**src/rtl/prefetch_fetch_unit.sv**
```systemverilog
// -----------------------------------------------------------------------------
// prefetch_fetch_unit
//
// Instruction prefetch unit. It issues sequential word fetches to an
// instruction memory over a req/gnt + rvalid protocol. Responses are kept in a
// small prefetch FIFO that the IF/ID stage drains with a valid/ready handshake.
// A branch redirect flushes the FIFO, drops every response still in flight for
// the old stream, and restarts fetching at the branch target.
//
// Build option:
//   FETCH_BYPASS_EN - when defined, an accepted response that arrives while the
//                     FIFO is empty is also presented on the instruction outputs
//                     in the same cycle. If the consumer takes it in that cycle
//                     it is not written into the FIFO.
//                     When undefined, every instruction passes through the FIFO
//                     (one cycle from rvalid to instr_valid_o).
//
// Parameters:
//   WORD_WIDTH      - instruction and address width
//   FIFO_DEPTH      - prefetch FIFO entries (power of two, >= 2)
//   MAX_OUTSTANDING - granted requests allowed without a response (1..FIFO_DEPTH)
//
// Ports:
//   clk, rst            - clock (rising edge), synchronous active-high reset
//   fetch_en_i          - enable fetching
//   pc_start_addr_i     - first fetch address, loaded when leaving IDLE
//   branch_i            - redirect strobe
//   branch_addr_i       - redirect target
//   instr_req_o         - memory request (held until instr_gnt_i)
//   instr_addr_o        - request address (held until instr_gnt_i)
//   instr_gnt_i         - memory accepted the request
//   instr_rvalid_i      - response valid (responses return in request order)
//   instr_rdata_i       - response data
//   instr_valid_o       - an instruction is available
//   instr_rdata_o       - instruction to the IF/ID register
//   instr_pc_o          - PC of instr_rdata_o
//   instr_ready_i       - consumer takes the instruction when valid & ready
//   busy_o              - FSM not IDLE or responses still outstanding
// -----------------------------------------------------------------------------
module prefetch_fetch_unit #(
    parameter int WORD_WIDTH      = 32,
    parameter int FIFO_DEPTH      = 4,
    parameter int MAX_OUTSTANDING = 2
) (
    input  logic                  clk,
    input  logic                  rst,
    input  logic                  fetch_en_i,
    input  logic [WORD_WIDTH-1:0] pc_start_addr_i,
    input  logic                  branch_i,
    input  logic [WORD_WIDTH-1:0] branch_addr_i,
    output logic                  instr_req_o,
    output logic [WORD_WIDTH-1:0] instr_addr_o,
    input  logic                  instr_gnt_i,
    input  logic                  instr_rvalid_i,
    input  logic [WORD_WIDTH-1:0] instr_rdata_i,
    output logic                  instr_valid_o,
    output logic [WORD_WIDTH-1:0] instr_rdata_o,
    output logic [WORD_WIDTH-1:0] instr_pc_o,
    input  logic                  instr_ready_i,
    output logic                  busy_o
);

    localparam int PTR_W = $clog2(FIFO_DEPTH);
    localparam int CNT_W = $clog2(FIFO_DEPTH + 1);
    localparam int PQ_W  = (MAX_OUTSTANDING > 1) ? $clog2(MAX_OUTSTANDING) : 1;

    localparam logic [CNT_W:0]   DEPTH_OCC = (CNT_W + 1)'(FIFO_DEPTH);
    localparam logic [CNT_W-1:0] MAX_OUT   = CNT_W'(MAX_OUTSTANDING);
    localparam logic [PQ_W-1:0]  PQ_LAST   = PQ_W'(MAX_OUTSTANDING - 1);

    typedef enum logic [1:0] {
        ST_IDLE,
        ST_FETCH,
        ST_DRAIN
    } state_e;

    // ------------------------------------------------------------------
    // State
    // ------------------------------------------------------------------
    state_e                  state_q, state_d;
    logic [WORD_WIDTH-1:0]   fetch_addr_q, fetch_addr_d;  // address of the next new request
    logic                    req_q, req_d;
    logic [WORD_WIDTH-1:0]   addr_q, addr_d;
    logic [CNT_W-1:0]        outst_q, outst_d;
    logic [CNT_W-1:0]        discard_q, discard_d;
    logic                    pend_disc_q, pend_disc_d;    // held request belongs to a flushed stream
    logic                    busy_q, busy_d;

    logic [WORD_WIDTH-1:0]   fifo_data_q [FIFO_DEPTH];
    logic [WORD_WIDTH-1:0]   fifo_pc_q   [FIFO_DEPTH];
    logic [PTR_W-1:0]        wr_ptr_q, wr_ptr_d;
    logic [PTR_W-1:0]        rd_ptr_q, rd_ptr_d;
    logic [CNT_W-1:0]        count_q, count_d;

    // PCs of granted requests, in order, waiting for their response
    logic [WORD_WIDTH-1:0]   pcq_q [MAX_OUTSTANDING];
    logic [PQ_W-1:0]         pcq_wr_q, pcq_wr_d;
    logic [PQ_W-1:0]         pcq_rd_q, pcq_rd_d;

    // ------------------------------------------------------------------
    // Handshake decode
    // ------------------------------------------------------------------
    logic                  gnt_fire;
    logic                  hold;
    logic                  rsp_fire;
    logic                  rsp_keep;
    logic [WORD_WIDTH-1:0] rsp_pc;
    logic                  fifo_empty;
    logic                  bypass_act;
    logic                  push_fifo;
    logic                  pop_fifo;
    logic [WORD_WIDTH-1:0] fetch_n;
    logic [CNT_W:0]        occ_d;
    logic                  can_issue;

    assign gnt_fire   = req_q && instr_gnt_i;
    assign hold       = req_q && !instr_gnt_i;
    // A response with nothing outstanding (e.g. one that belonged to a request
    // abandoned by reset) is ignored entirely.
    assign rsp_fire   = instr_rvalid_i && (outst_q != '0);
    // Responses arriving in the branch cycle belong to the old stream.
    assign rsp_keep   = rsp_fire && (discard_q == '0) && !branch_i;
    assign rsp_pc     = pcq_q[pcq_rd_q];
    assign fifo_empty = (count_q == '0);

`ifdef FETCH_BYPASS_EN
    assign bypass_act = fifo_empty && rsp_keep;
`else
    assign bypass_act = 1'b0;
`endif

    // An instruction taken straight off the bypass path never enters the FIFO.
    assign push_fifo  = rsp_keep && !(bypass_act && instr_ready_i);
    // The flush in a branch cycle overrides any pop.
    assign pop_fifo   = !fifo_empty && instr_ready_i && !branch_i;

    // ------------------------------------------------------------------
    // Instruction outputs
    // ------------------------------------------------------------------
    // Data/PC are forced to zero while nothing is valid so that the
    // unreset FIFO storage never leaks onto the outputs.
    assign instr_valid_o = !fifo_empty || bypass_act;

    always_comb begin
        // NOTE: every signal driven in an always_comb gets a default first so
        // no path can leave it unassigned and infer a latch.
        instr_rdata_o = '0;
        instr_pc_o    = '0;
        if (!fifo_empty) begin
            instr_rdata_o = fifo_data_q[rd_ptr_q];
            instr_pc_o    = fifo_pc_q[rd_ptr_q];
        end else if (bypass_act) begin
            instr_rdata_o = instr_rdata_i;
            instr_pc_o    = rsp_pc;
        end
    end

    assign instr_req_o  = req_q;
    assign instr_addr_o = addr_q;
    assign busy_o       = busy_q;

    // ------------------------------------------------------------------
    // FIFO and in-flight PC queue bookkeeping
    // ------------------------------------------------------------------
    always_comb begin
        wr_ptr_d = wr_ptr_q + PTR_W'(push_fifo);
        if (branch_i) begin
            rd_ptr_d = wr_ptr_q;
            count_d  = '0;
        end else begin
            rd_ptr_d = rd_ptr_q + PTR_W'(pop_fifo);
            count_d  = count_q + CNT_W'(push_fifo) - CNT_W'(pop_fifo);
        end

        pcq_wr_d = pcq_wr_q;
        if (gnt_fire) begin
            pcq_wr_d = (pcq_wr_q == PQ_LAST) ? '0 : pcq_wr_q + PQ_W'(1);
        end
        pcq_rd_d = pcq_rd_q;
        if (rsp_fire) begin
            pcq_rd_d = (pcq_rd_q == PQ_LAST) ? '0 : pcq_rd_q + PQ_W'(1);
        end

        outst_d = outst_q + CNT_W'(gnt_fire) - CNT_W'(rsp_fire);
    end

    // ------------------------------------------------------------------
    // Discard accounting
    // ------------------------------------------------------------------
    // On a branch everything outstanding after this cycle belongs to the old
    // stream, which is exactly outst_d. A request still waiting for its grant
    // is remembered and added to the discard count once it is granted.
    always_comb begin
        if (branch_i) begin
            discard_d   = outst_d;
            pend_disc_d = hold;
        end else begin
            discard_d   = discard_q
                        - CNT_W'(rsp_fire && (discard_q != '0))
                        + CNT_W'(gnt_fire && pend_disc_q);
            pend_disc_d = pend_disc_q && !gnt_fire;
        end
    end

    // ------------------------------------------------------------------
    // Control FSM next state and request generation
    // ------------------------------------------------------------------
    always_comb begin
        state_d = state_q;
        fetch_n = fetch_addr_q;
        unique case (state_q)
            ST_IDLE: begin
                if (fetch_en_i) begin
                    state_d = ST_FETCH;
                    fetch_n = pc_start_addr_i;
                end
            end
            ST_FETCH: begin
                // A redirect keeps the unit fetching this cycle; a pending
                // request must be granted before fetching can stop.
                if (!branch_i && !fetch_en_i && !hold) begin
                    state_d = ST_DRAIN;
                end
            end
            ST_DRAIN: begin
                if (outst_q == '0) begin
                    state_d = ST_IDLE;
                end
            end
            default: state_d = ST_IDLE;
        endcase
        if (branch_i) begin
            fetch_n = branch_addr_i;
        end

        // Reserve FIFO space for every in-flight response so a full FIFO can
        // never be overrun.
        occ_d     = {1'b0, outst_d} + {1'b0, count_d};
        can_issue = (state_d == ST_FETCH) && (discard_d == '0) && !pend_disc_d
                 && (occ_d < DEPTH_OCC) && (outst_d < MAX_OUT);

        req_d        = 1'b0;
        addr_d       = addr_q;
        fetch_addr_d = fetch_n;
        if (hold) begin
            req_d = 1'b1;
        end else if (can_issue) begin
            req_d        = 1'b1;
            addr_d       = fetch_n;
            fetch_addr_d = fetch_n + WORD_WIDTH'(4);
        end

        busy_d = (state_d != ST_IDLE) || (outst_d != '0);
    end

    // ------------------------------------------------------------------
    // Control registers
    // ------------------------------------------------------------------
    // NOTE: sequential state is updated with non-blocking assignments so every
    // register samples the values from before the edge.
    always_ff @(posedge clk) begin
        if (rst) begin
            state_q      <= ST_IDLE;
            fetch_addr_q <= '0;
            req_q        <= 1'b0;
            addr_q       <= '0;
            outst_q      <= '0;
            discard_q    <= '0;
            pend_disc_q  <= 1'b0;
            busy_q       <= 1'b0;
            wr_ptr_q     <= '0;
            rd_ptr_q     <= '0;
            count_q      <= '0;
            pcq_wr_q     <= '0;
            pcq_rd_q     <= '0;
        end else begin
            state_q      <= state_d;
            fetch_addr_q <= fetch_addr_d;
            req_q        <= req_d;
            addr_q       <= addr_d;
            outst_q      <= outst_d;
            discard_q    <= discard_d;
            pend_disc_q  <= pend_disc_d;
            busy_q       <= busy_d;
            wr_ptr_q     <= wr_ptr_d;
            rd_ptr_q     <= rd_ptr_d;
            count_q      <= count_d;
            pcq_wr_q     <= pcq_wr_d;
            pcq_rd_q     <= pcq_rd_d;
        end
    end

    // ------------------------------------------------------------------
    // Storage arrays
    // ------------------------------------------------------------------
    // NOTE: the storage arrays have no reset; the pointers and counters are
    // reset, and nothing reads an entry before it has been written.
    always_ff @(posedge clk) begin
        if (push_fifo) begin
            fifo_data_q[wr_ptr_q] <= instr_rdata_i;
            fifo_pc_q[wr_ptr_q]   <= rsp_pc;
        end
        if (gnt_fire) begin
            pcq_q[pcq_wr_q] <= addr_q;
        end
    end

endmodule

```
**config.mk**
```make
export PLATFORM = asap7
export DESIGN_NAME = prefetch_fetch_unit
export DESIGN_NICKNAME = d
export VERILOG_FILES = /design/src/rtl/prefetch_fetch_unit.sv
export SDC_FILE = /design/constraint.sdc
export NUM_CORES = 1
export LEC_CHECK = 0
export ABC_AREA = 1
export BUFFER_PORTS_ARGS = -buffer_cell BUFx3_ASAP7_75t_R
export CAP_MARGIN = 20
export CORE_ASPECT_RATIO = 1.1
export CORE_MARGIN = 0.75
export CORE_UTILIZATION = 40
export CORNER = BC
export DETAILED_ROUTE_END_ITERATION = 8
export HOLD_SLACK_MARGIN = 8.0
export RECOVER_POWER = 50
export SETUP_SLACK_MARGIN = 40.0
export SYNTH_ARGS = -nofsm -noshare
export SYNTH_HDL_FRONTEND = slang
export SYNTH_SLANG_ARGS = --single-unit
```
**constraint.sdc**
```tcl
# times in ps, capacitances in fF
create_clock -name clk -period 600 [get_ports clk]
set_clock_uncertainty 10 [all_clocks]
set_input_delay 120 -clock clk [delete_from_list [all_inputs] [get_ports clk]]
set_output_delay 120 -clock clk [all_outputs]
set_load 1 [all_outputs]
```
==> key figures <==
Worst setup path
  • Slowest CP cell: BUFx2
  • Buf/Inv on CP: 4
  • Critical path fanouts, max: 45
  • Type of origin of the critical path: input port
  • Crit path cell chain: BUFx2 > BUFx2 > INVx1 > BUFx2 > NOR2x1 > AOI21x1 > NAND2x1 > NOR2x2 > AND2x2 > NAND2x2 > NOR2x2 > XNOR2x1 > NOR2x1
  • CP endpoint kind: flip-flop
  • Crit path kind: in2reg
  • Crit path DAT: 549 ps
  • Most used cell, CP: BUFx2
  • Crit path required time: 644 ps
  • CP top delay family: buffers and inverters
  • Max incr delay on CP: between 70 and 80 ps

Logic synthesis
  • Synth area leaders: DFFHQNx1 (42%), AO21x1 (15%), NOR2x1 (9.5%), NAND2x1 (6.6%), OA21x2 (6.3%)
  • Mapped Cells: ~2200
  • Area share of the leading cell type in the synthesized netlist: 0.419
  • Syn avg cell area: about 0.13 µm²
  • Syn Nets: 2320
  • Register area share after synthesis: 0.419
  • Cell taking the most area after synthesis: DFFHQNx1
  • Synth Warn #: 1
  • Primary FF master, synth: DFFHQNx1
  • Yosys cell types: 38
  • Syn Std Cell Area: 282 µm²
  • #FFs+latches synth: between 400 and 500
  • Asr flop ratio synth: 0

Drt
  • Wire length on M3: 2.76 mm
  • Vias/cell: 7.20
  • Via count: 18600
  • Routed wire length: roughly 5.8 mm
  • WL M2: between 2 and 3 mm
  • Initial DRC count: 298
  • Wire length per cell: 2.26 µm
  • DR pass1 iterations: 3
  • DR DRC count: 0
  • M4 Wirelength: 432 µm
  • Antenna viol nets, final: 0
  • Top routing layer in use: M5

CTS
  • Post-CTS sizing: 0
  • CTS Sinks: between 400 and 500
  • Clock-pin transition on the worst setup and hold timing paths: between 15 and 20 ps
  • Worst skew pair latency: 72 ps
  • Post-CTS Setup Inserts: 0
  • H-Tree Depth: 1
  • Hold Buf Count CTS: 0
  • Longest Clk Path Bufs: 3
  • Total CTS buffers: 23
  • CTS tree: built
  • Root buffer cell: BUFx8

Outcome
  • Failing checks: max-capacitance violations, max-slew violations
  • Status: finished, violations left

Timing
  • Max Fclk: 1980 MHz
  • Least-Margin Pin Slew: 387 ps
  • Unrepaired setup endpoints after global routing: false
  • Fin crit period: 505 ps
  • Slew margin rel.: -0.208
  • Final Max Tran Viols: 52
  • Final setup vio count: 0
  • Hold Vio Cnt, Final: 0
  • Setup ws final: 94.8 ps
  • Setup TNS: 0 ps
  • Final Cycle Share: 0.842

Finish
  • Layout fillers: 3485
  • Sequential cell area: ~120 µm²
  • Area growth, synth to finish: 8.92%
  • Nets@finish: 2418
  • Utilization after layout: 0.441
  • Multi-input gate area: between 100 and 150 µm²
  • Inserted Diodes: 0
  • Fraction of layout instances using a drive strength above 1: 0.231
  • Commonest non-fill, non-tap cells in the layout: AO21x1 (492), DFFHQNx1 (402), NOR2x1 (306), NAND2x1 (214), BUFx3 (176)
  • Commonest non-fill, non-tap cell in the layout: AO21x1

Die
  • DIE HEIGHT: 29.3 µm
  • Core Box Area: roughly 700 µm²
  • IO Pins: 202
  • Die ar.: 787 µm²
  • Chip width: 26.8 µm
  • Starting Density: 0.405
  • Row count: 102

Pwr
  • Power Density: between 10000 and 15000 mW/mm²
  • VDD IR max: 0.00382 V
  • P_leak: between 150 and 200 nW

Global routing
  • GRT Util Overall: 0.0882
  • Vias in the first global route: 17300
  • Largest net degree at the start of global routing: 129
  • Global route total overflow: 0
  • First-pass GRT wire length: 9.20 mm

Worst hold path
  • Worst hold-check path type: reg2reg

Placement
  • Worst slack at placement: 59.6 ps
  • DP Wirelength: about 3.9 mm
  • Buffers on Ports: ~200
  • GP Congestion: between 0.5 and 0.6

Run
  • Max Cap Viol: 1
==> metal layers <==
layer	track usage	vias to the layer above
M5	0.0119	0
M1	-	7458
M3	0.178	754
M4	0.0220	105
M2	0.216	10300
M6	0	0
M7	0	-
==> final cells by class <==
class / count / area share
flip-flops and latches: 405 / 0.385
inverters: 148 / 0.0214
well taps: 256 / 0.0243
clock inverters: 8 / 0.00380
clock buffers: 32 / 0.0293
repair buffers: 231 / 0.0656
multi-input cells: 1503 / 0.471
==> state kept, by name (all words and copies together) (netlist names), named ones only <==
signal	cells
wr_ptr_q	2
busy_o	1
discard_q	3
fifo_pc_q	128
count_q	3
fifo_data_q	128
rd_ptr_q	2
outst_q	3
pcq_wr_q	1
state_q	2
fetch_addr_q	32
pcq_q	64
pend_disc_q	1
instr_req_o	1
pcq_rd_q	1
instr_addr_o	32
==> worst paths after layout <==
kind,from,endpoint,slack (ps),depth (start not counted)
max,branch_i,fetch_addr_q[16]$_SDFF_PP0_,95,13
min,fifo_data_q[0][9]$_DFFE_PP_,fifo_data_q[0][9]$_DFFE_PP_,35,2
max reg2reg,outst_q[0]$_SDFF_PP0_,instr_addr_o[8]$_SDFFE_PP0P_,108,15
min reg2reg,fifo_data_q[0][9]$_DFFE_PP_,fifo_data_q[0][9]$_DFFE_PP_,35,2
==> tightest hold or removal path: stages (launching register included) <==
cell,delay (ps)
DFFHQNx1,39
NAND2x1,7
OA21x2,11
==> power by group <==
part	switching (W)	internal, W	leakage, nW
registers	0.000228	0.00157	57.9
logic	0.000660	0.000689	119
clock network	0.000377	0.000435	9.60
==> per-stage QoR <==
step	cells	cell area, µm²	power, W	hold WS, ps
after floorplan	2214	282	0.00300	33.0
after global placement	2542	298	0.00319	34.0
after detailed placement	2543	298	0.00320	34.0
after CTS	2583	308	0.00400	34.6
after global routing	2583	307	0.00409	35.2
final	2583	307	0.00396	34.5
==> cell usage after synthesis, drive strengths merged (7+ instances only) <==
| master | instances |
|---|---|
| AND2 | 40 |
| OR2 | 13 |
| XOR2 | 9 |
| NAND2 | 223 |
| NOR3 | 16 |
| NOR2 | 315 |
| BUF | 158 |
| AND3 | 12 |
| INV | 148 |
| DFFHQN | 405 |
| OA21 | 174 |
| OAI21 | 18 |
| NAND3 | 7 |
| AOI21 | 152 |
| AO21 | 493 |
==> kinds of logic after synthesis <==
logic type | count (synthesis) | synth area share
compound gates | 853 | 0.295
simple gates | 635 | 0.209
flops | 405 | 0.419
buf+inv | 306 | 0.0683
xor+xnor | 12 | 0.00693
fa+ha+maj | 3 | 0.00217
Note: power is estimated with default switching activity, not from simulation.
